<file path="src/rtl/muldiv_seq_pkg.sv">
// -----------------------------------------------------------------------------
// muldiv_seq_pkg
//   Shared definitions for the RV32M multiply/divide sequencer:
//   - md_op_e    : funct3 encodings of MUL..REMU
//   - md_state_e : sequencer state encodings
//   - default widths (data width, iteration counter width, iteration count)
//   - decode helpers for operation class and operand signedness
// -----------------------------------------------------------------------------
package muldiv_seq_pkg;

  localparam int MD_XLEN     = 32;
  localparam int MD_CNT_W    = 6;        // 2**MD_CNT_W must exceed MD_XLEN
  localparam int MD_ITER_CNT = MD_XLEN;  // iterations of a full-length operation

  typedef enum logic [2:0] {
    MD_OP_MUL    = 3'd0,
    MD_OP_MULH   = 3'd1,
    MD_OP_MULHSU = 3'd2,
    MD_OP_MULHU  = 3'd3,
    MD_OP_DIV    = 3'd4,
    MD_OP_DIVU   = 3'd5,
    MD_OP_REM    = 3'd6,
    MD_OP_REMU   = 3'd7
  } md_op_e;

  typedef enum logic [1:0] {
    MD_STATE_IDLE = 2'd0,
    MD_STATE_CALC = 2'd1,
    MD_STATE_DONE = 2'd2
  } md_state_e;

  // funct3[2] separates the multiply group from the divide group.
  function automatic logic md_is_mul(md_op_e op);
    return !op[2];
  endfunction

  function automatic logic md_rs1_signed(md_op_e op);
    return op inside {MD_OP_MULH, MD_OP_MULHSU, MD_OP_DIV, MD_OP_REM};
  endfunction

  function automatic logic md_rs2_signed(md_op_e op);
    return op inside {MD_OP_MULH, MD_OP_DIV, MD_OP_REM};
  endfunction

endpackage

</file>
<file path="src/rtl/muldiv_seq_if.sv">
// -----------------------------------------------------------------------------
// muldiv_seq_if
//   Request/response bundle between EX and the multiply/divide sequencer.
//   req_valid/req_ready/req_op/req_rs1/req_rs2 : operation request
//   flush                                       : synchronous abort
//   resp_valid/resp_ready/resp_data             : result handshake
//   busy                                        : EX stall indication
//   modport master : the EX stage (requester / consumer)
//   modport slave  : the sequencer
// -----------------------------------------------------------------------------
interface muldiv_seq_if #(
  parameter int XLEN = muldiv_seq_pkg::MD_XLEN
);
  logic            req_valid;
  logic            req_ready;
  logic [2:0]      req_op;
  logic [XLEN-1:0] req_rs1;
  logic [XLEN-1:0] req_rs2;
  logic            flush;
  logic            resp_valid;
  logic            resp_ready;
  logic [XLEN-1:0] resp_data;
  logic            busy;

  modport master (
    output req_valid, req_op, req_rs1, req_rs2, flush, resp_ready,
    input  req_ready, resp_valid, resp_data, busy
  );

  modport slave (
    input  req_valid, req_op, req_rs1, req_rs2, flush, resp_ready,
    output req_ready, resp_valid, resp_data, busy
  );
endinterface

</file>
<file path="src/rtl/muldiv_sign_fix.sv">
// -----------------------------------------------------------------------------
// muldiv_sign_fix (combinational)
//   Turns the unsigned magnitude result held in the accumulator into the
//   architectural result of the latched operation.
//   op     : latched funct3 operation
//   a_neg  : operand A (rs1) was negative and treated as signed
//   b_neg  : operand B (rs2) was negative and treated as signed
//   acc    : multiply -> 2*XLEN product magnitude
//            divide   -> {remainder, quotient} magnitudes
//   result : resp_data candidate
// -----------------------------------------------------------------------------
module muldiv_sign_fix
  import muldiv_seq_pkg::*;
#(
  parameter int XLEN = MD_XLEN
) (
  input  md_op_e            op,
  input  logic              a_neg,
  input  logic              b_neg,
  input  logic [2*XLEN-1:0] acc,
  output logic [XLEN-1:0]   result
);

  logic [2*XLEN-1:0] prod;
  logic [XLEN-1:0]   quo;
  logic [XLEN-1:0]   rem;

  // Product and quotient are negative when exactly one operand was; the
  // remainder always follows the dividend.
  assign prod = (a_neg ^ b_neg) ? -acc : acc;
  assign quo  = (a_neg ^ b_neg) ? -acc[XLEN-1:0] : acc[XLEN-1:0];
  assign rem  = a_neg ? -acc[2*XLEN-1:XLEN] : acc[2*XLEN-1:XLEN];

  always_comb begin
    case (op)
      MD_OP_MUL:                           result = prod[XLEN-1:0];
      MD_OP_MULH, MD_OP_MULHSU, MD_OP_MULHU: result = prod[2*XLEN-1:XLEN];
      MD_OP_DIV, MD_OP_DIVU:               result = quo;
      default:                             result = rem;
    endcase
  end

endmodule

</file>
<file path="src/rtl/muldiv_seq.sv">
// -----------------------------------------------------------------------------
// muldiv_seq
//   Multi-cycle RV32M MUL/MULH/MULHSU/MULHU/DIV/DIVU/REM/REMU sequencer that
//   sits beside the single-cycle ALU in EX. One operation is accepted through
//   valid/ready, iterated with a shift-add multiplier or restoring divider for
//   XLEN cycles, sign-corrected, and held until the consumer takes it.
//   Divide-by-zero and signed overflow are resolved at accept and complete in
//   one cycle. flush aborts everything and has priority over accept/handshake.
//
//   Ports: clk, rst_n (async active-low), bus (muldiv_seq_if.slave).
//
//   Build option: define MULDIV_EARLY_OUT_EN to let multiplies leave CALC as
//   soon as the remaining multiplier bits are zero (results unchanged).
// -----------------------------------------------------------------------------
module muldiv_seq
  import muldiv_seq_pkg::*;
#(
  parameter int XLEN  = MD_ITER_CNT,
  parameter int CNT_W = MD_CNT_W    // 2**CNT_W must exceed XLEN
) (
  input  logic         clk,
  input  logic         rst_n,
  muldiv_seq_if.slave  bus
);

  localparam logic [XLEN-1:0]  OVF_DIVIDEND = {1'b1, {(XLEN-1){1'b0}}};
  localparam logic [XLEN-1:0]  ALL_ONES     = '1;
  localparam logic [CNT_W-1:0] ITER_LAST    = CNT_W'(XLEN);

  md_state_e         state_q, state_d;
  md_op_e            op_q;
  logic              a_neg_q, b_neg_q;
  logic [XLEN-1:0]   a_q;     // multiplicand, or dividend shifted out MSB-first
  logic [XLEN-1:0]   b_q;     // multiplier shifted out LSB-first, or divisor
  logic [2*XLEN-1:0] acc_q;
  logic [CNT_W-1:0]  cnt_q;
  logic [XLEN-1:0]   resp_data_q;

  // ---------------------------------------------------------------------------
  // Request decode
  // ---------------------------------------------------------------------------
  md_op_e          req_op;
  logic            accept;
  logic            req_a_neg, req_b_neg;
  logic            div_zero, div_ovf, special;
  logic [XLEN-1:0] special_data;

  assign req_op    = md_op_e'(bus.req_op);
  assign accept    = bus.req_valid && (state_q == MD_STATE_IDLE) && !bus.flush;
  assign req_a_neg = md_rs1_signed(req_op) && bus.req_rs1[XLEN-1];
  assign req_b_neg = md_rs2_signed(req_op) && bus.req_rs2[XLEN-1];
  assign div_zero  = !md_is_mul(req_op) && (bus.req_rs2 == '0);
  assign div_ovf   = (req_op inside {MD_OP_DIV, MD_OP_REM})
                  && (bus.req_rs1 == OVF_DIVIDEND) && (bus.req_rs2 == ALL_ONES);
  assign special   = div_zero || div_ovf;

  always_comb begin
    // NOTE: every always_comb output gets a default first so no path can
    // leave it unassigned and infer a latch.
    special_data = '0;
    if (div_zero)
      special_data = (req_op inside {MD_OP_DIV, MD_OP_DIVU}) ? ALL_ONES : bus.req_rs1;
    else if (div_ovf)
      special_data = (req_op == MD_OP_DIV) ? OVF_DIVIDEND : '0;
  end

  // ---------------------------------------------------------------------------
  // Iteration datapath
  // ---------------------------------------------------------------------------
  logic              iter_done;
  logic              early_out;
  logic [XLEN:0]     mul_sum;
  logic [2*XLEN-1:0] mul_next;
  logic [XLEN:0]     rem_sh;
  logic [XLEN:0]     div_diff;
  logic              div_ge;
  logic [2*XLEN-1:0] div_next;
  logic [XLEN-1:0]   fix_result;

  assign iter_done = (cnt_q == ITER_LAST);

`ifdef MULDIV_EARLY_OUT_EN
  // Once the multiplier is exhausted the remaining iterations are pure shifts.
  assign early_out = md_is_mul(op_q) && (b_q == '0) && !iter_done;
`else
  assign early_out = 1'b0;
`endif

  // Shift-add: the carry out of the upper-half add becomes the new MSB.
  assign mul_sum  = {1'b0, acc_q[2*XLEN-1:XLEN]} + (b_q[0] ? {1'b0, a_q} : '0);
  assign mul_next = {mul_sum, acc_q[XLEN-1:1]};

  // Restoring divide on {remainder, quotient}. The shifted remainder needs
  // XLEN+1 bits; when its top bit is set it already exceeds the divisor.
  assign rem_sh   = {acc_q[2*XLEN-1:XLEN], a_q[XLEN-1]};
  assign div_diff = rem_sh - {1'b0, b_q};
  assign div_ge   = rem_sh[XLEN] || !div_diff[XLEN];
  assign div_next = {(div_ge ? div_diff[XLEN-1:0] : rem_sh[XLEN-1:0]),
                     acc_q[XLEN-2:0], div_ge};

  muldiv_sign_fix #(.XLEN(XLEN)) u_sign_fix (
    .op     (op_q),
    .a_neg  (a_neg_q),
    .b_neg  (b_neg_q),
    .acc    (acc_q),
    .result (fix_result)
  );

  // ---------------------------------------------------------------------------
  // FSM
  // ---------------------------------------------------------------------------
  always_ff @(posedge clk or negedge rst_n) begin
    // NOTE: sequential state uses non-blocking assignments so every register
    // samples the pre-edge values regardless of statement order.
    if (!rst_n) state_q <= MD_STATE_IDLE;
    else        state_q <= state_d;
  end

  always_comb begin
    state_d = state_q;
    case (state_q)
      MD_STATE_IDLE: if (accept)    state_d = special ? MD_STATE_DONE : MD_STATE_CALC;
      MD_STATE_CALC: if (iter_done) state_d = MD_STATE_DONE;
      MD_STATE_DONE: if (bus.resp_ready) state_d = MD_STATE_IDLE;
      default:                      state_d = MD_STATE_IDLE;
    endcase
    if (bus.flush) state_d = MD_STATE_IDLE;
  end

  always_ff @(posedge clk or negedge rst_n) begin
    // NOTE: the datapath registers are reset too, so a reset mid-operation
    // leaves no stale partial result visible.
    if (!rst_n) begin
      op_q        <= MD_OP_MUL;
      a_neg_q     <= 1'b0;
      b_neg_q     <= 1'b0;
      a_q         <= '0;
      b_q         <= '0;
      acc_q       <= '0;
      cnt_q       <= '0;
      resp_data_q <= '0;
    end else if (!bus.flush) begin
      if (accept) begin
        op_q    <= req_op;
        a_neg_q <= req_a_neg;
        b_neg_q <= req_b_neg;
        a_q     <= req_a_neg ? -bus.req_rs1 : bus.req_rs1;
        b_q     <= req_b_neg ? -bus.req_rs2 : bus.req_rs2;
        acc_q   <= '0;
        cnt_q   <= '0;
        if (special) resp_data_q <= special_data;
      end else if (state_q == MD_STATE_CALC) begin
        if (iter_done) begin
          resp_data_q <= fix_result;
        end else if (early_out) begin
          acc_q <= acc_q >> (ITER_LAST - cnt_q);
          cnt_q <= ITER_LAST;
        end else if (md_is_mul(op_q)) begin
          acc_q <= mul_next;
          b_q   <= b_q >> 1;
          cnt_q <= cnt_q + CNT_W'(1);
        end else begin
          acc_q <= div_next;
          a_q   <= a_q << 1;
          cnt_q <= cnt_q + CNT_W'(1);
        end
      end
    end
  end

  // Outputs decode straight from the registered state.
  assign bus.req_ready  = (state_q == MD_STATE_IDLE);
  assign bus.busy       = (state_q != MD_STATE_IDLE);
  assign bus.resp_valid = (state_q == MD_STATE_DONE);
  assign bus.resp_data  = resp_data_q;

endmodule

</file>
<file path="src/flat_wrapper.sv">
// flat-port wrapper written by rule: the top's interface ports become plain ports
module muldiv_seq_flat import muldiv_seq_pkg::*;
#(
  parameter int XLEN  = MD_ITER_CNT,
  parameter int CNT_W = MD_CNT_W                                
)
  (clk, rst_n, bus_req_valid, bus_req_op, bus_req_rs1, bus_req_rs2, bus_flush, bus_resp_ready, bus_req_ready, bus_resp_valid, bus_resp_data, bus_busy);
  muldiv_seq_if #(.XLEN(XLEN)) bus_i ();
  input  logic clk;
  input  logic rst_n;
  input wire logic [$bits(bus_i.req_valid)-1:0] bus_req_valid;
  input wire logic [$bits(bus_i.req_op)-1:0] bus_req_op;
  input wire logic [$bits(bus_i.req_rs1)-1:0] bus_req_rs1;
  input wire logic [$bits(bus_i.req_rs2)-1:0] bus_req_rs2;
  input wire logic [$bits(bus_i.flush)-1:0] bus_flush;
  input wire logic [$bits(bus_i.resp_ready)-1:0] bus_resp_ready;
  output wire logic [$bits(bus_i.req_ready)-1:0] bus_req_ready;
  output wire logic [$bits(bus_i.resp_valid)-1:0] bus_resp_valid;
  output wire logic [$bits(bus_i.resp_data)-1:0] bus_resp_data;
  output wire logic [$bits(bus_i.busy)-1:0] bus_busy;
  assign bus_i.req_valid = bus_req_valid;
  assign bus_i.req_op = bus_req_op;
  assign bus_i.req_rs1 = bus_req_rs1;
  assign bus_i.req_rs2 = bus_req_rs2;
  assign bus_i.flush = bus_flush;
  assign bus_i.resp_ready = bus_resp_ready;
  assign bus_req_ready = bus_i.req_ready;
  assign bus_resp_valid = bus_i.resp_valid;
  assign bus_resp_data = bus_i.resp_data;
  assign bus_busy = bus_i.busy;
  muldiv_seq #(.XLEN(XLEN), .CNT_W(CNT_W)) u_core (.clk(clk), .rst_n(rst_n), .bus(bus_i));
endmodule
</file>
<file path="config.mk">
export PLATFORM = ihp-sg13g2
export DESIGN_NAME = muldiv_seq_flat
export DESIGN_NICKNAME = d
export VERILOG_FILES = /design/src/rtl/muldiv_seq_pkg.sv /design/src/rtl/muldiv_seq_if.sv /design/src/rtl/muldiv_sign_fix.sv /design/src/rtl/muldiv_seq.sv /design/src/flat_wrapper.sv
export SDC_FILE = /design/constraint.sdc
export NUM_CORES = 1
export LEC_CHECK = 0
export ABC_AREA = 1
export BUFFER_PORTS_ARGS = -buffer_cell sg13g2_buf_4
export CORE_ASPECT_RATIO = 1.5
export CORE_MARGIN = 18
export CORE_UTILIZATION = 60
export CTS_CLUSTER_DIAMETER = 30
export CTS_CLUSTER_SIZE = 5
export DETAILED_ROUTE_END_ITERATION = 8
export PLACE_DENSITY = 0.8
export SLEW_MARGIN = 20
export SYNTH_ARGS = -nofsm -noshare
export SYNTH_HDL_FRONTEND = slang
export SYNTH_SLANG_ARGS = --single-unit
</file>
<file path="constraint.sdc">
create_clock -name clk -period 4.77 [get_ports clk]
set_clock_uncertainty 0.1 [all_clocks]
set_input_delay 0.477 -clock clk [delete_from_list [all_inputs] [get_ports clk]]
set_output_delay 0.477 -clock clk [all_outputs]
set_load 0.01 [all_outputs]
</file>
-- Word level (Yosys, flattened, before mapping)
Cells that the tools add are included.
- register bits: 173
- word-level logic and storage cells: 107
- bits of input ports: 72
- multiplexer cells: 37
- reductions and logical operators: 30
- add/sub/neg operators: 8
- bitwise operators: 2
- eq/ne operators: 21
- operators by type and width (operator ; number):
    $mux 32 ; 22
    $mux 64 ; 5
    $neg 32->32 ; 4
    $pmux 32 s3 ; 1
    $eq 32x32->1 const B ; 2
    $neg 64->64 ; 1
    $add 32x33->33 ; 1
    $sub 33x32->33 ; 1
    $logic_not 32->1 ; 1
    $mux 6 ; 3
    $eq 3x3->1 const B ; 5
    $reduce_and 4->1 ; 3
    $reduce_bool 2->1 ; 6
    $mux 2 ; 5
    $eq 3x2->1 const B ; 3
    $logic_and 1x1->1 ; 7
    $add 6x1->6 const B ; 1
    $eq 3x1->1 const B ; 2
    $eq 6x6->1 const B ; 1
    $ne 3x2->1 const B ; 2
    $pmux 2 s3 ; 1
    $reduce_and 3->1 ; 2
    $ne 2x2->1 const B ; 2
    $reduce_bool 4->1 ; 1
    other kinds (14) ; 16

-- Depth between registers and ports, before layout
Gate-level depths: netlist of run 1.
- depth in word-level cells: 9
- mapped depth: 42

-- By module
From an unflattened synthesis of run 1, not the netlist that was laid out.
- cell total of the unflattened synthesis: 2339
- area, all modules: 27793.8 µm²
- by module, submodules not included (module ; cells an instance ; times used ; area an instance (µm²)):
    muldiv_seq ; 1813 ; 1 ; 23173.4
    muldiv_sign_fix ; 526 ; 1 ; 4620.4

-- Worst setup path before layout of run 1
No wires, ideal clock.
- path type: in2reg
- from: input bus_req_rs1[2]
- to: register u_core.resp_data_q[16], in the netlist u_core.bus.resp_data[16]
- buffers on the path: 2
- setup time: 0.122 ns
- data arrival time: 3.346 ns
- cell stages on the path: 37
- slack: 1.202 ns
- cells stage by stage: inv_1 nand3_1 nand2b_1 nor2_2 nand2b_2 nor2_2 nand2b_1 or2_1 nor2_2 nand2_1 nor2_1 nand2_1 or2_1 nor2_2 nand2b_1 nor2_2 nand3b_1 nor2_1 nand2b_1 nor2_1 nand2b_1 nor2_1 inv_1 nor2_1 nand2b_1 nor2_1 nand2_1 nor2_1 nand2b_1 nor3_1 inv_1 o21ai_1 nand2_1 nand2_1 buf_8 buf_4 mux2_1
- cells in the longest elaborated chain, start to end: 7
- elaborated cells between the ends (all ways): 10
- ends and longest elaborated chain (item ; RTL line ; RTL):
    from (decl) ; flat_wrapper.sv:13 ; input wire logic [$bits(bus_i.req_rs1)-1:0] bus_req_rs1;
    $eq 32x32->1 (*) ; muldiv_seq.sv:54 ; && (bus.req_rs1 == OVF_DIVIDEND) && (bus.req_rs2 == ALL_ONES);
    $logic_and 1x1->1 (*) (2 in a row) ; muldiv_seq.sv:54 ;
    $mux 32 ; muldiv_seq.sv:63 ; else if (div_ovf)
    $mux 32 ; muldiv_seq.sv:61 ; if (div_zero)
    $mux 32 ; muldiv_seq.sv:151 ; if (special) resp_data_q <= special_data;
    $mux 32 ; muldiv_seq.sv:143 ; if (accept) begin
    to (signal assigned) ; muldiv_seq.sv:151 ;
    to (signal assigned) ; muldiv_seq.sv:154 ; resp_data_q <= fix_result;
    to (decl) ; muldiv_seq.sv:37 ; logic [XLEN-1:0] resp_data_q;
Every way passes the cells marked *; elsewhere a longest branch is shown, timed or not. The select of a mux whose other input is x is not followed.
A chain may end at the register's enable or synchronous reset.

-- Worst setup path in the final report of run 1
- from: input bus_req_rs1[0]
- to: register u_core.resp_data_q[18], in the netlist u_core.bus.resp_data[18]
Same word-level chain as after synthesis.

==> results of run 1 <==
==> power groups by stage <==
stage	clock (uW)	combinational, uW	sequential [uW]
floorplan	0	2720	2780
global placement	0	3130	3050
detailed placement	0	3220	3060
CTS	1510	3260	3040
global route	1580	3690	3100
finish	1500	3320	3050
==> per-stage QoR <==
| stage | total power (uW) | instance area, um^2 | util (%) |
|---|---|---|---|
| after floorplan | 5504 | 26960 | - |
| after global placement | 6180 | 28400 | 63.94 |
| after detailed placement | 6276 | 28400 | 63.94 |
| after CTS | 7811 | 29970 | 67.48 |
| after global routing | 8369 | 29970 | 67.48 |
| final | 7869 | 29970 | 67.48 |
==> area by class of cell <==
cell class | instances | area (um^2)
clock buffers | 49 | 1504
clock inverters | 13 | 70.76
fillers | 2397 | 14440
inverters | 227 | 1250
multi-input cells | 1721 | 15700
flip-flops and latches | 173 | 8475
repair buffers | 302 | 2970
==> cell families (layout without fill, tap and decap cells) <==
logic type	Yosys count	count (layout)
compound gates	702	702
xor+xnor	103	103
mux	2	2
simple gates	914	914
buf+inv	419	591
flops	173	173
==> path summary, 6_finish.rpt <==
check / end / slack (ns) / cells after the start
setup reg to reg: u_core.bus.resp_data[19]$_DFFE_PN0P_ / 0.58 / 34
hold reg to reg: u_core.cnt_q[5]$_DFFE_PN0P_ / 0.19 / 1
max in group asynchronous: u_core.acc_q[62]$_DFFE_PN0P_ / 3.06 / 6
hold / removal: u_core.state_q[1]$_DFFE_PN0P_ / 0.15 / 2
setup / recovery: u_core.bus.resp_data[18]$_DFFE_PN0P_ / 0.52 / 39
min in group asynchronous: u_core.b_q[9]$_DFFE_PN0P_ / 0.19 / 1
==> cell usage in the layout, fill, tap and decap left out, types with 28 or more instances in the layout <==
cell	netlist	layout
nand3_1	143	143
nand2_1	274	274
buf_8	4	33
a22oi_1	103	103
inv_1	223	236
dfrbpq_1	173	173
o21ai_1	258	258
nor2_1	257	257
xnor2_1	73	73
a21oi_1	327	327
nor2b_1	28	28
buf_1	162	194
nand3b_1	32	32
buf_4	5	107
xor2_1	30	30
nor3_1	52	52
nand2b_1	70	70
==> critical path, delay by kind of cell <==
family / cells / cell delay (ns)
buffers and inverters: 6 / 0.67
AO/OA/AOI/OAI: 2 / 0.20
AND/OR/NAND/NOR: 31 / 3.06
==> state kept, by name, indices dropped and copies added, names as in the netlist <==
| register | flops |
|---|---|
| u_core.cnt_q | 6 |
| u_core.b_q | 32 |
| u_core.a_neg_q | 1 |
| u_core.a_q | 32 |
| u_core.b_neg_q | 1 |
| u_core.op_q | 3 |
| u_core.acc_q | 64 |
| u_core.state_q | 2 |
| u_core.bus.resp_data | 32 |
==> metal layers <==
| metal | vias up | GRT usage, % |
|---|---|---|
| Metal2 | 7332 | 35.88 |
| Metal5 | - | 0 |
| Metal1 | 8187 | - |
| Metal3 | 881 | 18.87 |
| Metal4 | 15 | 1.238 |
==> flow_summary.json, run 1 <==
{
  "synth_mux_area_share_pct": 0.1346,
  "synthesis.nets": 2385,
  "wl_per_cell_um": 25.72,
  "crit_required_ns": 4.92,
  "h-tree-depth": 5,
  "die_y_um": 295.6,
  "metal2_length_mm": 31.82,
  "wl_metal4_mm": 6.764,
  "status": "finished, violations left",
  "ios": 107,
  "yosysMostFrequentCell": "a21oi_1",
  "crit_top_cell": "nor2_1",
  "yosys_warnings": 1,
  "max_freq_mhz": 235.4,
  "grt.total_usage_pct": 13.47,
  "coreArea_mm2": 0.04442,
  "drtIter0Drc": 1275,
  "die_w_um": 209.1,
  "p_per_area_mw_per_mm2": 262.5,
  "drv_slew": 0,
  "postRouteAntennaNets": 0,
  "timing.rr.start": "u_core.acc_q[1]$_DFFE_PN0P_",
  "synthCells": 2313,
  "diodes": 0,
  "gp_congestion": 0.5302,
  "antenna_found_initial": 0,
  "drc": 0,
  "io_buffers": 106,
  "area_delta_synth_final_pct": 11.17,
  "crit_path_end_kind": "flip-flop",
  "yosys.area.top_type": "dfrbpq_1",
  "startpoint": "bus_req_rs1[0]",
  "leakagePower_uw": 1.054,
  "dp.cells": 2423,
  "num_vias": 16420,
  "cts_tree": "built",
  "drv_fanout": 1,
  "swShare_pct": 37.73,
  "period_share_pct": 89.07,
  "setup_violations": 0,
  "synth-seq-cells": 173,
  "internal-power_uw": 4899,
  "drv_cap": 0,
  "clock_latency_ns": 0.38,
  "synth_top_area_share_pct": 31.44,
  "synthTopCellsByArea": "dfrbpq_1, a21oi_1, o21ai_1",
  "critical_path_class": "in2reg",
  "cp_slowest_cell": "buf_2",
  "hpwl_mm": 52.03,
  "cts_inserted_buffers": 49,
  "cts_buffer_depth": 3,
  "power_frac_clock_pct": 19.1,
  "synth.yosys.seq_area_share_pct": 31.44,
  "fin_nets": 2546,
  "critical-path-max-stage-delay_ns": 0.20,
  "synth_compound_area_share_pct": 24.50,
  "cts_resized": 0,
  "avgSynthCellArea_um2": 11.66,
  "grt_max_degree": 17,
  "cts_sinks": 173,
  "grt-ovfl-total": 0,
  "layout.cells.non_filler": 2485,
  "min_from": "bus_resp_ready",
  "synthFlopType": "dfrbpq_1",
  "rsz0062_at_grt": "false",
  "synth_top_cells_by_count": "a21oi_1, nand2_1, o21ai_1, nor2_1, inv_1",
  "p_comb_share_pct": 42.1,
  "viasPerCell": 6.606,
  "n_tap_cell": 0,
  "die_area_mm2": 0.06181,
  "fin_ws_ns": 0.5215,
  "maxUsedRoutingLayer": "Metal5",
  "clockRootBuffer": "buf_8",
  "cp_max_fo": 8,
  "synth.distinct_cells": 32,
  "preCtsSetupSlack_ns": 0.2888,
  "fin_crit_ns": 4.248,
  "slew_headroom_pct": 75.81,
  "worstHoldPathType": "in2reg",
  "first_pass_iters": 6,
  "synth_comb_area_leader": "simple AND/OR/NAND/NOR gates",
  "holdWs_ns": 0.1543,
  "drt_wl_total_mm": 63.91,
  "path_clk_slew_ns": 0.03,
  "drive_gt1_share_pct": 7.767,
  "failed_checks": "max-fanout violations",
  "synth-xor-area-share_pct": 5.546,
  "grt_pass1_vias": 15090,
  "seqPwrFrac_pct": 38.8,
  "post_cts.repair.setup_buffers": 0,
  "fin_setup_tns_ns": 0,
  "wl_metal3_mm": 25.22,
  "tightest_slew_ns": 0.6067,
  "synth_simple_gate_area_share_pct": 28.05,
  "start_kind": "input port",
  "grt_pass1_wl_mm": 99.01,
  "vdd.ir_drop.worst_uv": 6054,
  "rows": 68,
  "switching_power_uw": 2969,
  "synth_area_mm2": 0.02696,
  "initial_core_util_pct": 60.70,
  "hold_viol_final": 0,
  "postCtsHoldBufs": 0,
  "critical_path_arrival_ns": 4.40
}
(Power assumes the default switching activity.)
==> inputs of run 2 (changes only) <==
Settings changed: SYNTH_HIERARCHICAL from default to 1.
==> run 2 against run 1 <==
- clock-buffer cell count did not move
- sequential cell count is the same
- cell count rose by 2.8%
- combinational power rose by 54%
- die area grew 2.6%
- global-route usage up 0.76 points
- cell area increased by 2.5%
- the flow still finishes with violations (max-fanout violations)
- highest routed layer unchanged
- register-to-register slack gained 0.45 ns
- utilization shrank 0.22 points
- critical path depth down 3
- synthesized cell count is 1.1% higher
==> flow_summary.json, run 2 <==
{
  "status": "finished, violations left",
  "failed_checks": "max-fanout violations",
  "synth_top_area_share_pct": 30.49,
  "multi_input_area_mm2": 0.01635,
  "cp_slowest_cell": "nand3_1",
  "hold_viol_final": 0,
  "diodes": 0,
  "clockRootBuffer": "buf_8",
  "initial_core_util_pct": 60.83,
  "area_delta_synth_final_pct": 10.57,
  "synthFlopType": "dfrbpq_1",
  "hpwl_mm": 56.48,
  "synthTopCellsByArea": "dfrbpq_1, nand2_1, o21ai_1",
  "n_tap_cell": 0,
  "avgSynthCellArea_um2": 11.88,
  "drc": 0,
  "cts_tree": "built",
  "rsz0062_at_grt": "false",
  "leakagePower_uw": 1.107,
  "p_per_area_mw_per_mm2": 327.7,
  "ios": 107,
  "max_freq_mhz": 260.5,
  "die_y_um": 299.6,
  "critical-path-max-stage-delay_ns": 0.25,
  "drtIter0Drc": 1689,
  "drt_wl_total_mm": 68.74,
  "final_cell_mix": "nand2_1, o21ai_1, nor2_1, inv_1, a21oi_1",
  "final_common_cell": "nand2_1",
  "placed_area_mm2": 0.02916,
  "path_clk_slew_ns": 0.03,
  "drv_slew": 0,
  "wl_metal4_mm": 10.56,
  "coreArea_mm2": 0.04570,
  "largest_reg_flops": 64,
  "grt_max_degree": 17,
  "gp_congestion": 0.5448,
  "synth.yosys.seq_area_share_pct": 30.49,
  "grt_pass1_wl_mm": 105.1,
  "drive_gt1_share_pct": 10.68,
  "power.total_uw": 10070,
  "num_vias": 17310,
  "post_cts.repair.setup_buffers": 0,
  "postRouteAntennaNets": 0,
  "yosys.area.top_type": "dfrbpq_1",
  "crit_required_ns": 4.94,
  "synth_top_cells_by_count": "nand2_1, o21ai_1, nor2_1, a21oi_1, inv_1",
  "fin_ws_ns": 0.9306,
  "io_buffers": 106,
  "h-tree-depth": 5,
  "final_util_pct": 67.26,
  "grt_pass1_vias": 15590,
  "vdd.ir_drop.worst_uv": 8573,
  "drv_fanout": 1,
  "antenna_found_initial": 0,
  "die_area_mm2": 0.06344,
  "fin_crit_ns": 3.839,
  "period_share_pct": 80.49,
  "metal2_length_mm": 32.71,
  "rows": 69,
  "finalInstanceArea_mm2": 0.03074,
  "yosys_warnings": 5,
  "top_register": "u_core/acc_q",
  "setup_violations": 0,
  "synth_area_mm2": 0.02780,
  "wl_per_cell_um": 26.90,
  "critical_path_arrival_ns": 4.01,
  "fin_nets": 2616,
  "first_pass_iters": 5,
  "regArea_mm2": 0.008475,
  "synthCells": 2339,
  "start_kind": "input port",
  "cts_resized": 0,
  "fin_setup_tns_ns": 0,
  "cts_buffer_depth": 3,
  "worstHoldPathType": "in2reg",
  "cts_inserted_buffers": 49,
  "preCtsSetupSlack_ns": 0.6563,
  "postCtsHoldBufs": 0,
  "critical_path_class": "in2reg",
  "synth.distinct_cells": 39,
  "viasPerCell": 6.774,
  "die_w_um": 211.7,
  "crit_top_cell": "nor2_2",
  "synthesis.nets": 2411,
  "synth-seq-cells": 173,
  "tightest_slew_ns": 0.5673,
  "cp_max_fo": 8,
  "grt.total_usage_pct": 14.24,
  "wl_metal3_mm": 25.23,
  "slew_headroom_pct": 77.37,
  "yosysMostFrequentCell": "nand2_1",
  "crit_path_end_kind": "flip-flop",
  "drv_cap": 0,
  "fillers": 2391,
  "cts_sinks": 173,
  "clock_latency_ns": 0.39,
  "grt-ovfl-total": 0
}
## run 2: stage by stage
stage          hold WS (ns)  std cells
2_1_floorplan        0.1644       2339
3_3_place_gp         0.1765       2493
3_5_place_dp         0.1838       2493
4_1_cts              0.1511       2555
5_1_grt              0.1351       2555
6_report             0.1745       2555
## run 2: per-layer routing
layer	track usage, %	share of wire (%)
Metal3	18.41	37
Metal5	0	0.36
Metal4	3.362	15
Metal2	37.83	48
## run 2: where the power goes
group / switching [uW] / internal [uW]
Clock: 504 / 1000
Combinational: 3240 / 1880
Sequential: 507 / 2940
Total: 4250 / 5820
## run 2: final cells by class
type | count | share of cell area, %
multi-input cells | 1773 | 53.19
repair buffers | 289 | 9.362
clock buffers | 49 | 4.894
flip-flops and latches | 173 | 27.57
clock inverters | 13 | 0.2302
inverters | 258 | 4.746
## run 2: cell families (layout without fill, tap and decap cells)
family / after synthesis / after routing / synth area share (%)
and+or+nand+nor: 978 / 978 / 28.83
AOI/OAI and AO/OA: 670 / 670 / 23.45
buffers and inverters: 393 / 609 / 10.70
DFF: 173 / 173 / 30.49
xor gates and xnor gates: 125 / 125 / 6.528
## run 2: worst paths after layout
kind | startpoint | endpoint | slack [ns] | depth (start not counted)
worst max-delay path | bus_req_rs1[0] | u_core/bus.resp_data[11]$_DFFE_PN0P_ | 0.93 | 36
worst min register to register | u_core/cnt_q[3]$_DFFE_PN0P_ | u_core/cnt_q[3]$_DFFE_PN0P_ | 0.19 | 2
max in group asynchronous | rst_n | u_core/bus.resp_data[23]$_DFFE_PN0P_ | 3.16 | 6
worst min-delay path | bus_req_rs2[31] | u_core/b_q[31]$_DFFE_PN0P_ | 0.17 | 3
min in group asynchronous | rst_n | u_core/b_q[3]$_DFFE_PN0P_ | 0.22 | 1
worst max register to register | u_core/acc_q[32]$_DFFE_PN0P_ | u_core/acc_q[58]$_DFFE_PN0P_ | 1.03 | 38
## run 2: critical path: cells and delay by family
| kind | cells | cell delay, ns |
|---|---|---|
| AOI/OAI and AO/OA | 3 | 0.40 |
| and+or+nand+nor | 25 | 2.47 |
| buffers and inverters | 8 | 0.67 |
==> inputs of run 3 (changes only) <==
Settings changed: CORE_UTILIZATION 60 to 57, PLACE_DENSITY 0.8 to 0.79.
Clock period 4.77 ns to 3.5 ns, I/O delays scaled along.
==> run 3 against run 2 <==
- the run still ends with max-fanout violations unresolved
- non-clock buffer count grew 39
- clock-buffer cell count stayed put
- sequential power is 37% higher
- wire length grew 1.2%
- critical path depth stayed put
- register-to-register slack got worse by 0.67 ns
- via count about the same
- power grew 38%
- cell area grew 1.7%
- sequential cell count unchanged
- cell count up 1.5%
==> flow_summary.json, run 3 (synthesis results as in run 2) <==
{
  "finalInstanceArea_mm2": 0.03127,
  "gp_congestion": 0.5499,
  "final_cell_mix": "nand2_1, o21ai_1, nor2_1, inv_1, a21oi_1",
  "rows": 71,
  "num_vias": 17310,
  "die_w_um": 216.3,
  "min_from": "bus_req_rs2[31]",
  "drv_slew": 0,
  "cp_top_family": "simple AND/OR/NAND/NOR gates",
  "critical_path_arrival_ns": 3.47,
  "ff2ff_setup_slack_ns": 0.36,
  "path_buf_inv": 9,
  "placed_area_mm2": 0.02959,
  "postRouteAntennaNets": 0,
  "initial_core_util_pct": 57.54,
  "r2r_end": "u_core/acc_q[61]$_DFFE_PN0P_",
  "crit_top_cell": "nor2_2",
  "reg2reg_depth": 37,
  "crit_path_end_kind": "flip-flop",
  "viasPerCell": 6.672,
  "drv_cap": 0,
  "io_buffers": 106,
  "tightest_slew_ns": 0.5655,
  "fin_setup_tns_ns": 0,
  "drt_wl_total_mm": 69.55,
  "setup_violations": 0,
  "antenna_found_initial": 0,
  "grt_pass1_vias": 15750,
  "final_common_cell": "nand2_1",
  "drv_fanout": 1,
  "cts_sinks": 173,
  "timing.rr.start": "u_core/b_q[0]$_DFFE_PN0P_",
  "grt_max_degree": 17,
  "regArea_mm2": 0.008477,
  "failed_checks": "max-fanout violations",
  "fin_crit_ns": 3.308,
  "area_delta_synth_final_pct": 12.49,
  "wl_per_cell_um": 26.81,
  "vdd.ir_drop.worst_uv": 8043,
  "cts_tree": "built",
  "hold_viol_final": 0,
  "clockRootBuffer": "buf_8",
  "crit_required_ns": 3.66,
  "leakagePower_uw": 1.241,
  "ios": 107,
  "multi_input_area_mm2": 0.01641,
  "fillers": 2579,
  "first_pass_iters": 5,
  "largest_reg_flops": 64,
  "status": "finished, violations left",
  "cts_inserted_buffers": 49,
  "grt-ovfl-total": 0,
  "grt_pass1_wl_mm": 106.9,
  "n_tap_cell": 0,
  "grt.total_usage_pct": 13.76,
  "slew_headroom_pct": 77.45,
  "cp_slowest_cell": "a21o_2",
  "start_kind": "input port",
  "p_per_area_mw_per_mm2": 445.2,
  "clock_latency_ns": 0.38,
  "cp_max_fo": 4,
  "h-tree-depth": 5,
  "critical_path_class": "in2reg",
  "drc": 0,
  "whs_path_depth": 3,
  "drive_gt1_share_pct": 11.99,
  "drtIter0Drc": 1624,
  "fin_nets": 2655,
  "critical-path-max-stage-delay_ns": 0.18,
  "worstHoldPathType": "in2reg",
  "diodes": 0,
  "max_freq_mhz": 302.3,
  "die_y_um": 306.5,
  "die_area_mm2": 0.06629,
  "period_share_pct": 94.52,
  "path_clk_slew_ns": 0.03,
  "hpwl_mm": 57.32,
  "top_register": "u_core/acc_q",
  "hold-path-endpoint": "u_core/b_q[31]$_DFFE_PN0P_",
  "cts_buffer_depth": 3,
  "coreArea_mm2": 0.04831
}
==> run 3: cell count changes in the layout (fill, tap and decap cells not counted) <==
cell	delta
buf_2	+7
a21oi_1	-3
nand2_2	+10
dfrbpq_2	+1
inv_1	-2
a21oi_2	+3
dfrbpq_1	-1
buf_1	+20
inv_2	+2
nor2_1	-3
buf_8	+9
nor2_2	+3
nand2_1	-10
buf_4	+3
==> run 3: per-stage QoR <==
| step | hold WS [ns] | utilization (%) | setup WS, ns | power (uW) | std cells |
|---|---|---|---|---|---|
| 3_3_place_gp | 0.1766 | 61.26 | 0.09854 | 11440 | 2529 |
| 2_1_floorplan | 0.1644 | - | 0.4047 | 9501 | 2339 |
| 3_5_place_dp | 0.1834 | 61.26 | -0.1032 | 11640 | 2529 |
| 6_report | 0.07455 | 64.73 | 0.1918 | 13920 | 2594 |
| 4_1_cts | 0.04706 | 64.52 | 0.2023 | 13730 | 2591 |
| 5_1_grt | 0.04244 | 64.73 | -0.007077 | 14850 | 2594 |
==> run 3: worst max-delay path by stage <==
stage,start,depth (start not counted),to
final,bus_req_rs1[0],36,u_core/bus.resp_data[26]$_DFFE_PN0P_
after global routing,u_core/acc_q[32]$_DFFE_PN0P_,37,u_core/acc_q[39]$_DFFE_PN0P_
after CTS,u_core/b_q[0]$_DFFE_PN0P_,37,u_core/acc_q[62]$_DFFE_PN0P_
after detailed placement,bus_req_rs1[0],36,u_core/bus.resp_data[26]$_DFFE_PN0P_
after global placement,bus_req_rs1[0],36,u_core/bus.resp_data[30]$_DFFE_PN0P_
after floorplan,bus_req_rs1[2],35,u_core/bus.resp_data[23]$_DFFE_PN0P_
==> run 3: layout make-up <==
cell class                      count  area share [%]
Clock inverter                     13          0.2263
Inverter                          258           4.677
Clock buffer                       49           4.810
Sequential cell                   173           27.11
Timing Repair Buffer              328           10.69
Multi-Input combinational cell   1773           52.49
==> run 3: repair_timing <==
| action | in CTS | in global routing |
|---|---|---|
| setup endpoints to repair | 0 | 33 |
| resized for setup | 0 | 22 |
| setup buffers | 0 | 3 |
| hold buffers | 0 | 0 |
==> run 3: worst reg2reg max path: cells and delay by family, from the launching register on <==
kind / cells / stage delay (ns)
compound gates: 1 / 0.09
simple gates: 33 / 2.37
buf+inv: 3 / 0.28
flops: 1 / 0.19
==> run 3: where the power goes <==
part / internal (uW) / switching (uW) / total [uW]
Combinational: 2660 / 4500 / 7170
Clock: 1370 / 685 / 2050
Sequential: 4000 / 700 / 4700
Total: 8040 / 5880 / 13900
==> run 3: routing by layer <==
layer / wire length, um / track usage, %
Metal2: 34010 / 37.26
Metal3: 26060 / 17.95
Metal4: 9446 / 2.483
Metal5: 24 / 0
